### src/rtl/cci_mpf_prim_semaphore_sched_pkg.sv
// cci_mpf_prim_semaphore_sched_pkg: shared types and constants for the semaphore scheduler
package cci_mpf_prim_semaphore_sched_pkg;
    typedef enum logic {RUN = 1'b0, DRAIN = 1'b1} t_sched_state;
    localparam int STAT_CNT_W = 32;
    function automatic int cnt_w(input int n_entries);
        return $clog2(n_entries) + 1;
    endfunction
    localparam int DEFAULT_N_ENTRIES = 16;
    typedef logic [cnt_w(DEFAULT_N_ENTRIES)-1:0] t_count;
endpackage

### src/rtl/cci_mpf_prim_semaphore_sched_if.sv
// cci_mpf_prim_semaphore_sched_if: request, completion and flush handshake bundle
interface cci_mpf_prim_semaphore_sched_if #(
    parameter int N_VALUE_BITS = 10
);
    logic req_valid;
    logic [N_VALUE_BITS-1:0] req_value;
    logic req_ready;
    logic cmpl_en;
    logic [N_VALUE_BITS-1:0] cmpl_value;
    logic flush_req;
    logic flush_done;
    modport master (
        output req_valid, req_value, cmpl_en, flush_req,
        input  req_ready, cmpl_value, flush_done
    );
    modport slave (
        input  req_valid, req_value, cmpl_en, flush_req,
        output req_ready, cmpl_value, flush_done
    );
endinterface

### src/rtl/cci_mpf_prim_semaphore_cam.sv
// cci_mpf_prim_semaphore_cam: round-robin semaphore CAM, set and clear slots in allocation order
module cci_mpf_prim_semaphore_cam #(
    parameter int N_ENTRIES = 16,
    parameter int N_VALUE_BITS = 10
) (
    input  logic clk,
    input  logic reset,
    input  logic set_en,
    input  logic [N_VALUE_BITS-1:0] set_value,
    input  logic clr_en,
    input  logic [N_VALUE_BITS-1:0] test_value,
    output logic hit
);
    localparam int IW = $clog2(N_ENTRIES);
    logic [N_VALUE_BITS-1:0] vals [N_ENTRIES];
    logic [N_ENTRIES-1:0] valid;
    logic [IW-1:0] set_idx;
    logic [IW-1:0] clr_idx;
    always_ff @(posedge clk) begin
        if (reset) begin
            valid <= '0;
            set_idx <= '0;
            clr_idx <= '0;
        end else begin
            if (set_en) begin
                vals[set_idx] <= set_value;
                valid[set_idx] <= 1'b1;
                set_idx <= set_idx + 1'b1;
            end
            if (clr_en) begin
                valid[clr_idx] <= 1'b0;
                clr_idx <= clr_idx + 1'b1;
            end
        end
    end
    always_comb begin
        hit = 1'b0;
        for (int i = 0; i < N_ENTRIES; i++)
            hit = hit | (valid[i] && vals[i] == test_value);
    end
endmodule

### src/rtl/cci_mpf_prim_semaphore_sched_fifo.sv
// cci_mpf_prim_semaphore_sched_fifo: in-order ring buffer of in-flight tag values
module cci_mpf_prim_semaphore_sched_fifo
    import cci_mpf_prim_semaphore_sched_pkg::*;
#(
    parameter int N_ENTRIES = 16,
    parameter int N_VALUE_BITS = 10
) (
    input  logic clk,
    input  logic reset,
    input  logic push,
    input  logic [N_VALUE_BITS-1:0] push_value,
    input  logic pop,
    output logic [N_VALUE_BITS-1:0] head,
    output logic [cnt_w(N_ENTRIES)-1:0] count
);
    localparam int IW = $clog2(N_ENTRIES);
    localparam int CW = cnt_w(N_ENTRIES);
    logic [N_VALUE_BITS-1:0] mem [N_ENTRIES];
    logic [IW-1:0] wr_idx;
    logic [IW-1:0] rd_idx;
    always_ff @(posedge clk) begin
        if (reset) begin
            wr_idx <= '0;
            rd_idx <= '0;
            count <= '0;
        end else begin
            if (push) begin
                mem[wr_idx] <= push_value;
                wr_idx <= wr_idx + 1'b1;
            end
            if (pop) rd_idx <= rd_idx + 1'b1;
            count <= count + CW'(push) - CW'(pop);
        end
    end
    assign head = mem[rd_idx];
endmodule

### src/rtl/cci_mpf_prim_semaphore_sched.sv
// cci_mpf_prim_semaphore_sched: tag-conflict issue scheduler; CCI_MPF_SEMAPHORE_SCHED_STATS_EN builds the stall counter
module cci_mpf_prim_semaphore_sched
    import cci_mpf_prim_semaphore_sched_pkg::*;
#(
    parameter int N_ENTRIES = 16,
    parameter int N_VALUE_BITS = 10
) (
    input  logic clk,
    input  logic reset,
    cci_mpf_prim_semaphore_sched_if.slave sched,
    output logic rdy,
    output logic conflict_stall,
    output logic [cnt_w(N_ENTRIES)-1:0] n_inflight,
    output logic err_underflow,
    output logic [STAT_CNT_W-1:0] stat_conflict_cycles
);
    localparam int CW = cnt_w(N_ENTRIES);
    t_sched_state state;
    t_sched_state state_nxt;
    logic hit;
    logic can_issue;
    logic grant;
    logic pop;
    assign can_issue = rdy && state == RUN && n_inflight != CW'(N_ENTRIES);
    assign sched.req_ready = can_issue && !hit;
    assign grant = sched.req_valid && sched.req_ready;
    assign pop = sched.cmpl_en && n_inflight != '0;
    assign conflict_stall = sched.req_valid && can_issue && hit;
    always_ff @(posedge clk) begin
        if (reset) begin
            state <= RUN;
            rdy <= 1'b0;
            err_underflow <= 1'b0;
        end else begin
            state <= state_nxt;
            rdy <= 1'b1;
            err_underflow <= err_underflow | (sched.cmpl_en && n_inflight == '0);
        end
    end
    always_comb begin
        state_nxt = (state == RUN) ? (sched.flush_req ? DRAIN : RUN) : (n_inflight == '0 ? RUN : DRAIN);
        sched.flush_done = state == DRAIN && n_inflight == '0;
    end
    cci_mpf_prim_semaphore_cam #(
        .N_ENTRIES(N_ENTRIES),
        .N_VALUE_BITS(N_VALUE_BITS)
    ) cam (
        .clk(clk),
        .reset(reset),
        .set_en(grant),
        .set_value(sched.req_value),
        .clr_en(pop),
        .test_value(sched.req_value),
        .hit(hit)
    );
    cci_mpf_prim_semaphore_sched_fifo #(
        .N_ENTRIES(N_ENTRIES),
        .N_VALUE_BITS(N_VALUE_BITS)
    ) fifo (
        .clk(clk),
        .reset(reset),
        .push(grant),
        .push_value(sched.req_value),
        .pop(pop),
        .head(sched.cmpl_value),
        .count(n_inflight)
    );
`ifdef CCI_MPF_SEMAPHORE_SCHED_STATS_EN
    always_ff @(posedge clk) begin
        if (reset) stat_conflict_cycles <= '0;
        else if (conflict_stall && stat_conflict_cycles != '1) stat_conflict_cycles <= stat_conflict_cycles + 1'b1;
    end
`else
    assign stat_conflict_cycles = '0;
`endif
endmodule

### src/flat_wrapper.sv
// flat-port wrapper written by rule: the top's interface ports become plain ports
module cci_mpf_prim_semaphore_sched_flat import cci_mpf_prim_semaphore_sched_pkg::*;
#(
    parameter int N_ENTRIES = 16,
    parameter int N_VALUE_BITS = 10
)
  (clk, reset, rdy, conflict_stall, n_inflight, err_underflow, stat_conflict_cycles, sched_req_valid, sched_req_value, sched_cmpl_en, sched_flush_req, sched_req_ready, sched_cmpl_value, sched_flush_done);
  cci_mpf_prim_semaphore_sched_if #(.N_VALUE_BITS(N_VALUE_BITS)) sched_i ();
  input  logic clk;
  input  logic reset;
  output logic rdy;
  output logic conflict_stall;
  output logic [cnt_w(N_ENTRIES)-1:0] n_inflight;
  output logic err_underflow;
  output logic [STAT_CNT_W-1:0] stat_conflict_cycles;
  input wire logic [$bits(sched_i.req_valid)-1:0] sched_req_valid;
  input wire logic [$bits(sched_i.req_value)-1:0] sched_req_value;
  input wire logic [$bits(sched_i.cmpl_en)-1:0] sched_cmpl_en;
  input wire logic [$bits(sched_i.flush_req)-1:0] sched_flush_req;
  output wire logic [$bits(sched_i.req_ready)-1:0] sched_req_ready;
  output wire logic [$bits(sched_i.cmpl_value)-1:0] sched_cmpl_value;
  output wire logic [$bits(sched_i.flush_done)-1:0] sched_flush_done;
  assign sched_i.req_valid = sched_req_valid;
  assign sched_i.req_value = sched_req_value;
  assign sched_i.cmpl_en = sched_cmpl_en;
  assign sched_i.flush_req = sched_flush_req;
  assign sched_req_ready = sched_i.req_ready;
  assign sched_cmpl_value = sched_i.cmpl_value;
  assign sched_flush_done = sched_i.flush_done;
  cci_mpf_prim_semaphore_sched #(.N_ENTRIES(N_ENTRIES), .N_VALUE_BITS(N_VALUE_BITS)) u_core (.clk(clk), .reset(reset), .sched(sched_i), .rdy(rdy), .conflict_stall(conflict_stall), .n_inflight(n_inflight), .err_underflow(err_underflow), .stat_conflict_cycles(stat_conflict_cycles));
endmodule
### config.mk
export PLATFORM = ihp-sg13g2
export DESIGN_NAME = cci_mpf_prim_semaphore_sched_flat
export DESIGN_NICKNAME = d
export VERILOG_FILES = /design/src/rtl/cci_mpf_prim_semaphore_sched_pkg.sv /design/src/rtl/cci_mpf_prim_semaphore_sched_if.sv /design/src/rtl/cci_mpf_prim_semaphore_cam.sv /design/src/rtl/cci_mpf_prim_semaphore_sched_fifo.sv /design/src/rtl/cci_mpf_prim_semaphore_sched.sv /design/src/flat_wrapper.sv
export SDC_FILE = /design/constraint.sdc
export NUM_CORES = 1
export LEC_CHECK = 0
export ABC_AREA = 1
export BUFFER_PORTS_ARGS = -buffer_cell sg13g2_buf_4
export CORE_MARGIN = 22
export CORE_UTILIZATION = 35
export DETAILED_ROUTE_END_ITERATION = 10
export PLACE_DENSITY = 0.64
export REMOVE_ABC_BUFFERS = 1
export SLEW_MARGIN = 15
export SYNTH_ARGS = -nofsm -noshare
export SYNTH_HDL_FRONTEND = slang
export SYNTH_SLANG_ARGS = --single-unit
### constraint.sdc
create_clock -name clk -period 1.64 [get_ports clk]
set_input_delay 0.328 -clock clk [delete_from_list [all_inputs] [get_ports clk]]
set_output_delay 0.328 -clock clk [all_outputs]
set_load 0.005 [all_outputs]
==> results.sh <==
export IMPL_crit_end="u_core.fifo.mem[11][7]"
export IMPL_grt_pass1_vias=16557
export IMPL_crit_fanout=8
export IMPL_pwr_density_cell_nw_per_um2=512.9
export IMPL_reg2reg_slack_ns=-0.31
export IMPL_fin_skew_ns=0.005356
export IMPL_ios=67
export IMPL_max_slew_margin_rel=0.8410
export IMPL_cts_sinks=364
export IMPL_fin_ws_ns=-0.3511
export IMPL_nets=3093
export IMPL_fp_row_count=83
export IMPL_synth_area_top_cells="dfrbpq_1, o21ai_1, nand2_1"
export IMPL_fp_dieArea_sq_um=130200
export IMPL_ys_warn_count=1
export IMPL_r2r_cells=19
export IMPL_wl_metal2_um=41130
export IMPL_final_util=0.4730
export IMPL_swShare=0.1928
export IMPL_numCtsBuffers=55
export IMPL_drive_gt1_frac=0.1994
export IMPL_placed_area_sq_um=40800
export IMPL_wl_metal3_um=31630
export IMPL_clk_latency_ns=0.28
export IMPL_cts_root_buf="buf_16"
export IMPL_leakage_nw=3597
export IMPL_synth_area_sq_um=35120
export IMPL_fillers=5780
export IMPL_ctsHoldBuffers=0
export IMPL_dp_hpwl_um=57490
export IMPL_overflow=0
export IMPL_wl_per_cell_um=24.71
export IMPL_r2r_start="u_core.cam.vals[11][7]"
export IMPL_grt_pass1_wl_um=114300
export IMPL_holdPathStages=2
export IMPL_min_period_over_period=1.214
export IMPL_intPower_w=0.01943
export IMPL_fin_tns_setup_ns=-79.62
export IMPL_power_w=0.02408
export IMPL_place_gp_congestion=0.5031
export IMPL_critical_path_class="in -> reg"
export IMPL_vias_per_cell=5.445
export IMPL_violations="negative setup slack"
export IMPL_first_iter_violations=832
export IMPL_fanout_violations=0
export IMPL_min_period_ns=1.991
export IMPL_grt_usage=0.07382
export IMPL_yosysUniqueCellTypes=32
export IMPL_h_tree_depth=3
export IMPL_maxCapViolations=0
export IMPL_syn_avg_cell_area_sq_um=15.70
export IMPL_ir_drop_mv=17.04
export IMPL_rsz0062_at_grt="true"
export IMPL_hold_path_class="in -> reg"
export IMPL_area_growth_pct=33.65
export IMPL_ys_seq_elements=364
export IMPL_synth_top_area_share=0.5077
export IMPL_drv_slew=0
export IMPL_final_area_sq_um=46940
export IMPL_crit_path_start_kind="input pin"
export IMPL_clk_pin_slew_ns=0.02
export IMPL_vias=16765
export IMPL_hold_violations=0
export IMPL_grt_max_degree=9
export IMPL_seq_power_share=0.546
export IMPL_clockBufferDepth=3
export IMPL_setup_viol=356
export IMPL_die_h_um=360.8
export IMPL_worstPathArrival_ns=2.13
export IMPL_crit_path_end_kind="flop"
export IMPL_num_antenna_cells=0
export IMPL_drc_errors=0
export IMPL_pwr_share_comb=0.132
export IMPL_cts_tree="done"
export IMPL_routed_wl_um=76080
export IMPL_antenna_found_initial=0
export IMPL_taps=0
export IMPL_io_buffers=34
export IMPL_start_util=0.3539
export IMPL_synth_cells=2237
export IMPL_crit_start="sched_req_value[1]"
export IMPL_yosysSeqAreaShare=0.5077
export IMPL_worstMarginPinSlew_ns=0.3987
export IMPL_pwr_share_clk=0.322
export IMPL_fmax_mhz=502.2
export IMPL_dp_cells=2959
export IMPL_r2r_end="u_core.fifo.mem[11][7]"
export IMPL_fin_cells=3079
export IMPL_metal4_length_um=3189
export IMPL_status="finished, violations left"
export IMPL_cp_required_ns=1.78
export IMPL_synth_top_area_cell="dfrbpq_1"
export IMPL_firstDrtPassIters=5
export IMPL_p_switching_w=0.004642
export IMPL_ant_nets=0
export IMPL_coreArea_sq_um=99240
export IMPL_die_x_um=360.8
[routing by layer]
| metal | vias up | GRT usage | part of all wire |
|---|---|---|---|
| Metal5 | - | 0 | 0.0017 |
| Metal4 | 12 | 0.003818 | 0.042 |
| Metal3 | 418 | 0.1147 | 0.42 |
| Metal2 | 7552 | 0.1841 | 0.54 |
| Metal1 | 8783 | - | - |
[stage by stage]
step / worst slack, ns / hold WS, ns
6_report: -0.3511 / 0.2283
5_1_grt: -0.4503 / 0.1925
4_1_cts: -0.2917 / 0.1885
3_5_place_dp: -0.7589 / 0.2796
3_3_place_gp: -0.6585 / 0.2723
2_1_floorplan: -1.221 / 0.2586
[power groups by stage]
stage	clock network (W)	logic, W	registers [W]
5_1_grt	0.00814	0.00351	0.0132
4_1_cts	0.00782	0.00306	0.0131
3_3_place_gp	0	0.00269	0.0132
2_1_floorplan	0	0.00134	0.0132
6_report	0.00775	0.00319	0.0131
3_5_place_dp	0	0.00275	0.0132
[placed cells by master, fill, tap and decap left out]
master and count:
nor3_2 30, a22oi_1 10, buf_4 61, inv_1 114, nand2b_1 5, tiehi 364, nor3_1 35, nand2_1 407
dfrbpq_2 11, inv_4 3, dfrbpq_1 353, a21oi_1 58, buf_8 113, o21ai_1 393, nor4_2 3, nand2_2 132
nor2_1 156, inv_8 5, nor2b_1 24, nor2_2 55, buf_1 326, nand4_1 3, nor2b_2 5, inv_16 5
xnor2_1 46, buf_2 53, or4_1 1, and2_2 3, a21oi_2 24, xor2_1 35, nand3_1 98, and2_1 5
tielo 32, buf_16 106, inv_2 5
[critical path, cell delays in order]
cell,delay [ns]
buf_8,0.09
inv_16,0.03
buf_1,0.09
buf_1,0.09
nand2_1,0.05
nand2_1,0.04
nor2_1,0.04
nand3_1,0.08
nand2_2,0.08
nor2_2,0.08
nand2_2,0.08
nor2_2,0.09
nand2_2,0.08
buf_2,0.10
buf_8,0.08
nor2_2,0.06
nand2_2,0.07
nor2_2,0.09
buf_8,0.10
nand2_2,0.13
buf_8,0.14
o21ai_1,0.10
[cell usage after synthesis]
master and n:
nor2_2 29, nor3_1 53, nand2_1 487, tiehi 1, tielo 1, nand2_2 52
a21oi_2 1, nor2b_1 28, buf_1 112, buf_2 25, a22oi_1 10, or4_1 1
o21ai_1 393, inv_8 6, inv_4 3, nor2b_2 1, buf_4 42, xor2_1 35
nand3_1 98, nand4_1 3, nand2b_1 5, xnor2_1 46, and2_1 8, buf_8 6
nor2_1 182, a21oi_1 81, inv_16 2, inv_1 120, nor4_2 3, dfrbpq_1 364
nor3_2 12, buf_16 27
[how the worst min path moves through the flow]
stage                                from                    end  slack (ns)
detailed placement  u_core.fifo.mem[6][7]  u_core.fifo.mem[6][7]        0.28
global route                        reset  u_core.fifo.wr_idx[1]        0.19
floorplan           u_core.fifo.rd_idx[3]                   flop        0.26
CTS                                 reset  u_core.fifo.wr_idx[1]        0.19
finish                              reset  u_core.fifo.wr_idx[1]        0.23
global placement    u_core.fifo.rd_idx[3]                   flop        0.27
[logic make-up (layout without fill, tap and decap cells)]
family | Yosys count | count (layout) | synth area share
compound gates | 485 | 485 | 0.1259
buf+inv | 343 | 791 | 0.1104
flops | 364 | 364 | 0.5077
xor+xnor | 81 | 81 | 0.03347
simple gates | 962 | 962 | 0.2221
other cells | 2 | 396 | 0.0004132
[state kept, by name, summed over array words and instances (netlist names), named ones only]
register	cells
u_core.cam.clr_idx	4
u_core.cam.set_idx	4
u_core.cam.valid	16
u_core.cam.vals	160
u_core.err_underflow	1
u_core.fifo.count	5
u_core.fifo.mem	160
u_core.fifo.rd_idx	4
u_core.fifo.wr_idx	4
u_core.rdy	1
u_core.state	1
[final cells by class]
class / instances / area (sq um) / share of cell area
inverters: 131 / 941.7 / 0.02006
tie cells: 396 / 2874 / 0.06122
multi-input cells: 1528 / 14060 / 0.2995
clock inverters: 1 / 10.89 / 0.0002319
repair buffers: 602 / 8620 / 0.1836
flip-flops and latches: 364 / 17850 / 0.3803
clock buffers: 57 / 2586 / 0.05508
[timing repair]
item,in CTS,in global routing
endpoints found under the setup margin,357,358
cloned,0,0
setup buffers,44,33
pin swaps,64,63
gates resized for setup,275,146
Power figures use the tool's default switching activity.
